### src/rtl/cpu_bus_arbiter.sv
// Two-port round-robin arbiter for the CPU external data bus.
// Runs one strobed transaction at a time and aborts with an error if the device never responds.
module cpu_bus_arbiter #(
    parameter int unsigned         ADDR_W   = 32,
    parameter int unsigned         DATA_W   = 32,
    parameter int unsigned         TIMEOUT  = 255,
    parameter logic [DATA_W-1:0]   ERR_DATA = DATA_W'(32'hDEADBEEF)
) (
    input  logic              i_cpu_clk,
    input  logic              i_rst,
    input  logic              i_req0,
    input  logic              i_req1,
    input  logic              i_we0,
    input  logic              i_we1,
    input  logic [ADDR_W-1:0] i_addr0,
    input  logic [ADDR_W-1:0] i_addr1,
    input  logic [DATA_W-1:0] i_wdata0,
    input  logic [DATA_W-1:0] i_wdata1,
    output logic              o_ack0,
    output logic              o_ack1,
    output logic [DATA_W-1:0] o_rdata0,
    output logic [DATA_W-1:0] o_rdata1,
    output logic              o_err,
    output logic              o_busy,
    output logic              o_grant,
    output logic [7:0]        o_timeouts,
    output logic              o_bus_clk,
    output logic              o_bus_we,
    output logic [ADDR_W-1:0] o_bus_addr,
    output logic [DATA_W-1:0] o_bus_data,
    input  logic [DATA_W-1:0] i_bus_data,
    input  logic              i_bus_data_ready
);

    localparam int unsigned CNT_W = 8;

    typedef enum logic [2:0] {
        S_IDLE,
        S_SETUP,
        S_STROBE,
        S_WAIT,
        S_ACK
    } state_e;

    state_e              state_q;
    logic                ack0_q;
    logic                ack1_q;
    logic [DATA_W-1:0]   rdata0_q;
    logic [DATA_W-1:0]   rdata1_q;
    logic                err_q;
    logic                busy_q;
    logic                grant_q;
    logic [CNT_W-1:0]    timeouts_q;
    logic [CNT_W-1:0]    cnt_q;
    logic                bus_clk_q;
    logic                bus_we_q;
    logic [ADDR_W-1:0]   bus_addr_q;
    logic [DATA_W-1:0]   bus_data_q;

    // Port to grant this cycle: the sole requester, or the one not served last under contention.
    logic grant_sel_c;
    assign grant_sel_c = (i_req0 && i_req1) ? ~grant_q : i_req1;

    // Read data returned to the requester at completion: device data, or the error word on timeout.
    logic [DATA_W-1:0] done_rdata_c;
    assign done_rdata_c = i_bus_data_ready ? i_bus_data : ERR_DATA;

    always_ff @(posedge i_cpu_clk) begin
        if (i_rst) begin
            state_q    <= S_IDLE;
            ack0_q     <= 1'b0;
            ack1_q     <= 1'b0;
            rdata0_q   <= '0;
            rdata1_q   <= '0;
            err_q      <= 1'b0;
            busy_q     <= 1'b0;
            grant_q    <= 1'b1;
            timeouts_q <= '0;
            cnt_q      <= '0;
            bus_clk_q  <= 1'b0;
            bus_we_q   <= 1'b0;
            bus_addr_q <= '0;
            bus_data_q <= '0;
        end else begin
            ack0_q <= 1'b0;
            ack1_q <= 1'b0;
            err_q  <= 1'b0;
            case (state_q)
                S_IDLE: begin
                    if (i_req0 || i_req1) begin
                        grant_q    <= grant_sel_c;
                        bus_we_q   <= grant_sel_c ? i_we1    : i_we0;
                        bus_addr_q <= grant_sel_c ? i_addr1  : i_addr0;
                        bus_data_q <= grant_sel_c ? i_wdata1 : i_wdata0;
                        busy_q     <= 1'b1;
                        state_q    <= S_SETUP;
                    end
                end
                S_SETUP: begin
                    bus_clk_q <= 1'b1;
                    state_q   <= S_STROBE;
                end
                S_STROBE: begin
                    cnt_q   <= CNT_W'(TIMEOUT);
                    state_q <= S_WAIT;
                end
                S_WAIT: begin
                    if (i_bus_data_ready || (cnt_q == '0)) begin
                        if (!bus_we_q) begin
                            if (grant_q) rdata1_q <= done_rdata_c;
                            else         rdata0_q <= done_rdata_c;
                        end
                        if (!i_bus_data_ready) begin
                            err_q <= 1'b1;
                            if (timeouts_q != {CNT_W{1'b1}}) timeouts_q <= timeouts_q + CNT_W'(1);
                        end
                        ack0_q    <= ~grant_q;
                        ack1_q    <= grant_q;
                        bus_clk_q <= 1'b0;
                        bus_we_q  <= 1'b0;
                        state_q   <= S_ACK;
                    end else begin
                        cnt_q <= cnt_q - CNT_W'(1);
                    end
                end
                S_ACK: begin
                    busy_q  <= 1'b0;
                    state_q <= S_IDLE;
                end
                default: begin
                    busy_q    <= 1'b0;
                    bus_clk_q <= 1'b0;
                    bus_we_q  <= 1'b0;
                    state_q   <= S_IDLE;
                end
            endcase
        end
    end

    assign o_ack0     = ack0_q;
    assign o_ack1     = ack1_q;
    assign o_rdata0   = rdata0_q;
    assign o_rdata1   = rdata1_q;
    assign o_err      = err_q;
    assign o_busy     = busy_q;
    assign o_grant    = grant_q;
    assign o_timeouts = timeouts_q;
    assign o_bus_clk  = bus_clk_q;
    assign o_bus_we   = bus_we_q;
    assign o_bus_addr = bus_addr_q;
    assign o_bus_data = bus_data_q;

endmodule

### config.mk
export PLATFORM = ihp-sg13g2
export DESIGN_NAME = cpu_bus_arbiter
export DESIGN_NICKNAME = d
export VERILOG_FILES = /design/src/rtl/cpu_bus_arbiter.sv
export SDC_FILE = /design/constraint.sdc
export NUM_CORES = 1
export LEC_CHECK = 0
export ABC_AREA = 1
export BUFFER_PORTS_ARGS = -buffer_cell sg13g2_buf_4
export CORE_ASPECT_RATIO = 0.8
export CORE_MARGIN = 18
export CORE_UTILIZATION = 40
export DETAILED_ROUTE_END_ITERATION = 6
export PLACE_DENSITY = 0.67
export SETUP_SLACK_MARGIN = 0.05
export SYNTH_ARGS = -nofsm -noshare
export SYNTH_HDL_FRONTEND = slang
export SYNTH_SLANG_ARGS = --single-unit
### constraint.sdc
create_clock -name i_cpu_clk -period 2.6 [get_ports i_cpu_clk]
set_input_delay 0.52 -clock i_cpu_clk [delete_from_list [all_inputs] [get_ports i_cpu_clk]]
set_output_delay 0.52 -clock i_cpu_clk [all_outputs]
set_load 0.01 [all_outputs]
==> results.toml, run 1 <==
[final_layout]
drive_above_1_share_pct = 25.78
final_nets = 1610
final_cell_mix = "309 x buf_4, 224 x nand2_1, 154 x dfrbpq_1, 154 x tiehi, 151 x a21oi_1"
final_common_cell = "buf_4"
stdcell_area_mm2 = 0.02105
final_util_pct = 62.46
num_antenna_cells = 0
area_growth_pct = 52.20

[global_route]
grt_pass1_wl_um = 56920
antenna_found_initial = 0
grt_max_degree = 17
grt_pass1_vias = 7883
grtUsageTotal_pct = 10.17
grt_overflow = 0

[route]
metal2_length_um = 21220
wl_per_cell_um = 26.67
drtAntennaViolNets = 0
highest_layer = "Metal4"
routed-wl-metal3_um = 16590
drcViolationCount = 0
initialDrtViolationCount = 312
finalWirelength_um = 38590
via_per_inst = 5.133
via_count = 7428
dr_wl_metal4_um = 785
drtPass1Iterations = 4

[timing]
skew_ps = 6.492
worst_pin_slew_ps = 550.2
clock.fmax_mhz = 516.6
maxSlewHeadroom_pct = 78.06
slew_violations = 0
final-hold-violation-count = 0
finalSetupViolCount = 0
setup_slack_ps = 664.4
drv_fanout = 1
fin_crit_ps = 1936
setup_tns_ps = 0
finalCritPeriodShare_pct = 74.45
grt_setup_unrepaired = "false"

[cts]
cts_tree = "done"
path_clk_slew_ps = 20
clock_latency_ps = 360
cts.sinks = 154
cts_buffer_depth = 3
hold_buffers = 0
cts_buffers = 49
htreeDepth = 5
cts_resized = 0
cts_setup_buffers = 0
clockRootBuffer = "buf_8"

[placed_design]
dp_hpwl_um = 32050
gp_congestion = 0.6165
place_area_mm2 = 0.01951
place_ws_ps = 607.5
port_buffers = 309

[run_status]
violations = "max-fanout violations"
status = "finished, violations left"

[worst_setup_path]
criticalPathCategory = "flop to flop"
crit_arrival_ps = 2170
reg2reg_depth = 10
cp_num_cells = 10
startpoint_type = "flop"
path_max_fanout = 8
required_ps = 2840
r2r_end = "o_rdata0[24]"
cpMostUsedCell = "nand3_1"
crit_buf_inv = 1
cp_cell_sequence = "nor2_2 -> nand3_1 -> nor3_2 -> nand3_1 -> nand2_2 -> nand4_1 -> buf_1 -> nand2b_1 -> nand2_1 -> nor2b_1"
crit_path_end_kind = "flop"
cp_top_family = "simple AND/OR/NAND/NOR gates"
crit_end = "o_rdata0[24]"
cpMaxStageDelayCell = "nand4_1"
crit_path_max_incr_delay_ps = 460
worstReg2RegStart = "cnt_q[0]"
startpoint = "cnt_q[0]"
rrSetupSlack_ps = 660

[die]
die_w_um = 243.9
nWellTaps = 0
core_mm2 = 0.03370
rows = 43
die-area_mm2 = 0.04935
io_pins = 310
dieHeight_um = 202.3
start_util_pct = 41.04

[synth]
ys_warn_count = 1
syn-instance-count = 905
synth_cell_types = 24
yosysSeqAreaShare_pct = 54.55
ys.flop_type = "dfrbpq_1"
ys_ff_latch = 154
syn-cell-area_mm2 = 0.01383
syn_avg_cell_area_um2 = 15.28

[power]
ir_worst_vdd_uv = 6989
power.leakage_nw = 951.2
power.density_mw_per_mm2 = 336.9

[worst_hold_path]
hp-class = "input pin to flop"

[run]
cap_viol_max_count = 0
## worst min-delay path by stage
stage                                to     startpoint  slack [ps]  cells past startpoint
after global routing      o_timeouts[0]          i_rst         260                      2
after detailed placement  o_timeouts[5]  o_timeouts[5]         300                      2
after global placement    o_timeouts[3]  o_timeouts[3]         290                      2
after floorplan                cnt_q[7]       cnt_q[7]         280                      2
final                     o_timeouts[0]          i_rst         300                      2
after CTS                 o_timeouts[0]          i_rst         270                      2
## state kept, by name, indices dropped and copies added, names as in the netlist
| signal | count |
|---|---|
| o_grant | 1 |
| o_ack1 | 1 |
| state_q | 3 |
| o_rdata0 | 32 |
| o_busy | 1 |
| o_err | 1 |
| o_bus_clk | 1 |
| o_bus_data | 32 |
| o_bus_we | 1 |
| o_timeouts | 8 |
| o_ack0 | 1 |
| o_bus_addr | 32 |
| cnt_q | 8 |
| o_rdata1 | 32 |
## power by group
group | total, mW | internal, mW | switching (mW)
logic | 0.890 | 0.431 | 0.458
registers | 3.56 | 3.47 | 0.0885
clock network | 2.64 | 1.83 | 0.812
## synthesized netlist by cell type, types with 3 or more instances
master      n  area share [%]
buf_4       3            0.31
buf_2       9            0.59
nand2_2     3            0.24
nor2_1     45             2.4
buf_8       4            0.68
inv_1      23            0.91
nor2b_1    66             4.3
nor3_1      4            0.26
o21ai_1    76             5.0
nand4_1     6            0.47
buf_1      50             2.6
nand2b_1   66             4.3
nand2_1   224              12
nand3_1     9            0.59
dfrbpq_1  154              55
nor3_2      3            0.35
a21oi_1   151             9.9
## stage by stage
step / hold slack [ps] / cells / total power, mW
2_1_floorplan: 282.6 / 1058 / 3.959
3_3_place_gp: 288.2 / 1392 / 4.470
3_5_place_dp: 299.0 / 1392 / 4.478
4_1_cts: 271.0 / 1447 / 7.133
5_1_grt: 263.4 / 1447 / 7.338
6_report: 296.2 / 1447 / 7.093
## per-layer routing
layer	GRT usage, %	vias to the layer above
Metal2	24.95	3341
Metal1	-	3995
Metal4	0.2253	0
Metal5	0	-
Metal3	16.28	92
## layout make-up
class	instances	area (um^2)
clock inverters	6	32.66
tie cells	154	1118
fillers	1788	12650
clock buffers	49	1504
repair buffers	400	5155
inverters	25	139.7
multi-input cells	659	5558
flip-flops and latches	154	7544
## cells by family after synthesis
kind of cell | count (synthesis) | synth area share, %
AND/OR/NAND/NOR | 428 | 24.85
AO/OA/AOI/OAI | 228 | 14.99
flip-flops | 154 | 54.55
buffers and inverters | 91 | 5.221
XOR/XNOR | 2 | 0.2099
multiplexers | 1 | 0.1312
other | 1 | 0.05247
Note: power is estimated with default switching activity, not from simulation.
==> run 2: changes to the inputs <==
- clock period: 2.6 -> 1.89 ns (I/O delays scaled with it)
==> results.toml, run 2 (synthesis gave the netlist of run 1 again) <==
[run_status]
status = "finished, violations left"
violations = "max-fanout violations"

[placed_design]
gp_congestion = 0.6088
place_ws_ps = 164.2
place_area_mm2 = 0.01964
dp.cells = 1402
dp_hpwl_um = 31950
port_buffers = 309

[timing]
slew_violations = 0
maxSlewHeadroom_pct = 88.77
worst_pin_slew_ps = 281.7
finalSetupViolCount = 0
setup_tns_ps = 0
skew_ps = 4.064
fin_crit_ps = 1715
finalCritPeriodShare_pct = 90.73
clock.fmax_mhz = 583.1
hold_slack_ps = 162.7
drv_fanout = 1
grt_setup_unrepaired = "false"
final-hold-violation-count = 0
setup_slack_ps = 175.1

[power]
power.density_mw_per_mm2 = 461.7
power.leakage_nw = 940.4
finalPower_mw = 9.797
ir_worst_vdd_uv = 5483

[die]
rows = 43
die_w_um = 243.9
start_util_pct = 41.04
io_pins = 310
nWellTaps = 0
die-area_mm2 = 0.04935
core_mm2 = 0.03370
dieHeight_um = 202.3

[final_layout]
n_fill_cell = 1796
final_util_pct = 62.96
drive_above_1_share_pct = 26.49
final_cell_mix = "314 x buf_4, 224 x nand2_1, 154 x dfrbpq_1, 154 x tiehi, 151 x a21oi_1"
num_antenna_cells = 0
area_growth_pct = 53.42
stdcell_area_mm2 = 0.02122
stdcell_count = 1461
final_nets = 1624
final_common_cell = "buf_4"

[cts]
cts_tree = "done"
cts_buffers = 49
htreeDepth = 5
path_clk_slew_ps = 30
hold_buffers = 0
clockRootBuffer = "buf_8"
clock_latency_ps = 370
cts.sinks = 154
cts_buffer_depth = 3

[worst_setup_path]
crit_path_end_kind = "flop"
startpoint = "cnt_q[0]"
reg2reg_depth = 12
path_max_fanout = 8
criticalPathCategory = "flop to flop"
crit_arrival_ps = 1960
startpoint_type = "flop"
worstReg2RegStart = "cnt_q[0]"
required_ps = 2130

[route]
drtPass1Iterations = 4
via_count = 7522
drtAntennaViolNets = 0
finalWirelength_um = 39020
initialDrtViolationCount = 327
via_per_inst = 5.149
drcViolationCount = 0
wl_per_cell_um = 26.71

[global_route]
antenna_found_initial = 0
grtUsageTotal_pct = 10.39
grt_overflow = 0
grt_pass1_wl_um = 58100
grt_max_degree = 17
grt_pass1_vias = 7960

[worst_hold_path]
worstHoldStart = "i_rst"
min_path_cells = 2
hp-class = "input pin to flop"

[run]
cap_viol_max_count = 0
-- run 2: changes by cell type in the layout (fill, tap and decap cells not counted), sizes merged --
cell,previous run,this run
buf,449,463
-- run 2: layer usage --
metal   up-vias  global-route usage [%]  wire, um
Metal5        -                       0         0
Metal3      112                   16.40     16550
Metal2     3379                   25.93     21620
Metal1     4031                       -         -
Metal4        0                  0.1127       846
-- run 2: worst paths after layout --
check	end	slack (ps)
setup reg to reg	o_rdata1[24]	180
hold reg to reg	o_timeouts[3]	300
setup / recovery	o_rdata1[24]	180
hold / removal	o_timeouts[2]	160
-- run 2: final cells by class --
cell class              instances  area (um^2)  share of cell area, %
flip-flops and latches        154         7544                  35.55
multi-input cells             659         5558                  26.19
repair buffers                414         5323                  25.09
clock buffers                  49         1504                  7.089
tie cells                     154         1118                  5.267
inverters                      25        139.7                 0.6584
clock inverters                 6        32.66                 0.1539
-- run 2: power breakdown --
group / internal [mW] / switching [mW]
combinational: 0.619 / 0.647
sequential: 4.78 / 0.116
clock: 2.52 / 1.12
total: 7.91 / 1.88
-- run 2: what timing repair did --
action | in CTS | in global routing
setup buffers | 0 | 4
endpoints found under the setup margin | 0 | 40
resized for setup | 0 | 1
-- run 2: worst max-delay path: stages, from the launching register on --
cell,delay (ps)
dfrbpq_1,210
nor2_2,80
nand3_1,110
buf_4,110
nor3_2,110
nand3_1,200
nand2_2,80
nand4_1,210
buf_4,170
buf_2,130
nand2b_1,60
nand2_1,60
nor2b_1,60
==> run 3: changes to the inputs <==
- CORE_ASPECT_RATIO: 0.8 -> 0.7
- GPL_TIMING_DRIVEN: default -> 1
==> results.toml, run 3 (synthesis gave the netlist of run 1 again) <==
[power]
combPwrFrac_pct = 12.8
power.leakage_nw = 942.4
p_sw_share_pct = 19.43
p_clk_share_pct = 37.4
p_seq_share_pct = 49.9
finalPower_mw = 9.809
power_switching_mw = 1.906
power.density_mw_per_mm2 = 462.5
intPower_mw = 7.903
ir_worst_vdd_uv = 6302

[placed_design]
port_buffers = 309
gp_congestion = 0.5513
dp_hpwl_um = 31500

[timing]
fin_crit_ps = 1605
clock.fmax_mhz = 623.2
grt_setup_unrepaired = "false"
maxSlewHeadroom_pct = 89.47
slew_violations = 0
finalCritPeriodShare_pct = 84.90
drv_fanout = 1
final-hold-violation-count = 0
worst_pin_slew_ps = 264.1
skew_ps = 6.916
finalSetupViolCount = 0
setup_tns_ps = 0

[worst_hold_path]
hp-class = "input pin to flop"

[route]
highest_layer = "Metal4"
drtAntennaViolNets = 0
initialDrtViolationCount = 301
routed-wl-metal3_um = 15630
metal2_length_um = 21640
drcViolationCount = 0
wl_per_cell_um = 26.29
via_per_inst = 5.178
via_count = 7550
finalWirelength_um = 38320
drtPass1Iterations = 4
dr_wl_metal4_um = 1052

[global_route]
grt_overflow = 0
antenna_found_initial = 0
grt_max_degree = 17
grt_pass1_wl_um = 57190
grt_pass1_vias = 7843
grtUsageTotal_pct = 10.25

[die]
nWellTaps = 0
rows = 40
die_w_um = 258.3
dieHeight_um = 191.6
start_util_pct = 41.25
core_mm2 = 0.03353
die-area_mm2 = 0.04948
io_pins = 310

[cts]
hold_buffers = 0
clockRootBuffer = "buf_8"
cts_setup_buffers = 0
cts_buffer_depth = 3
cts_tree = "done"
htreeDepth = 5
cts.sinks = 154
cts_buffers = 49
clock_latency_ps = 370
cts_resized = 0
path_clk_slew_ps = 30

[final_layout]
regArea_mm2 = 0.007544
multiInputGateArea_mm2 = 0.005558
final_util_pct = 63.26
final_nets = 1621
final_common_cell = "buf_4"
final_cell_mix = "310 x buf_4, 224 x nand2_1, 154 x dfrbpq_1, 154 x tiehi, 151 x a21oi_1"
drive_above_1_share_pct = 26.20
area_growth_pct = 53.35
n_fill_cell = 1737
num_antenna_cells = 0

[worst_setup_path]
crit_path_end_kind = "flop"
required_ps = 2130
crit_arrival_ps = 1850
criticalPathCategory = "flop to flop"
rrSetupSlack_ps = 290
startpoint_type = "flop"
path_max_fanout = 8

[run_status]
violations = "max-fanout violations"
status = "finished, violations left"

[run]
cap_viol_max_count = 0
## run 3: changes by cell type in the layout (fill, tap and decap cells not counted), sizes merged
cell / before / now
buf: 463 / 460
## run 3: metrics by stage
step	hold WS [ps]	worst slack, ps	std cells	instance area, um^2
2_1_floorplan	282.6	548.9	1058	14940
3_3_place_gp	295.9	380.5	1403	19670
3_5_place_dp	296.0	324.6	1403	19670
4_1_cts	153.2	292.2	1458	21210
5_1_grt	149.8	148.0	1458	21210
6_report	179.7	285.3	1458	21210
## run 3: metal layers
layer | global-route usage [%] | vias up
Metal4 | 0 | 0
Metal2 | 26.68 | 3421
Metal3 | 15.49 | 115
Metal5 | 0 | -
Metal1 | - | 4014
## run 3: worst paths after layout
path	startpoint	to	cells past startpoint
min reg2reg	o_timeouts[3]	o_timeouts[3]	2
min	i_addr1[23]	o_bus_addr[23]	3
max reg2reg	cnt_q[0]	o_rdata0[1]	11
max	cnt_q[0]	o_rdata0[1]	11
## run 3: layout make-up
| cell class | count | area share, % |
|---|---|---|
| multi-input combinational | 659 | 26.20 |
| sequential | 154 | 35.57 |
| tie | 154 | 5.269 |
| clock inverter | 6 | 0.1540 |
| inverter | 25 | 0.6587 |
| timing repair buffer | 411 | 25.06 |
| clock buffer | 49 | 7.092 |
## run 3: worst max-delay path: stages, from the launching register on
cell and delay (ps):
dfrbpq_1 210, nor2_2 80, nand3_1 110, nor3_2 140, nand3_1 190, nand2_2 80
nand4_1 120, buf_1 160, buf_1 180, nand2b_1 70, nand2_1 50, nor2b_1 70
## run 3: power groups by stage
stage | combinational, mW | sequential (mW) | clock [mW]
after floorplan | 0.502 | 4.94 | 0
after global placement | 1.24 | 4.92 | 0
after detailed placement | 1.25 | 4.93 | 0
after CTS | 1.25 | 4.89 | 3.71
after global routing | 1.38 | 4.91 | 3.89
final | 1.25 | 4.89 | 3.66
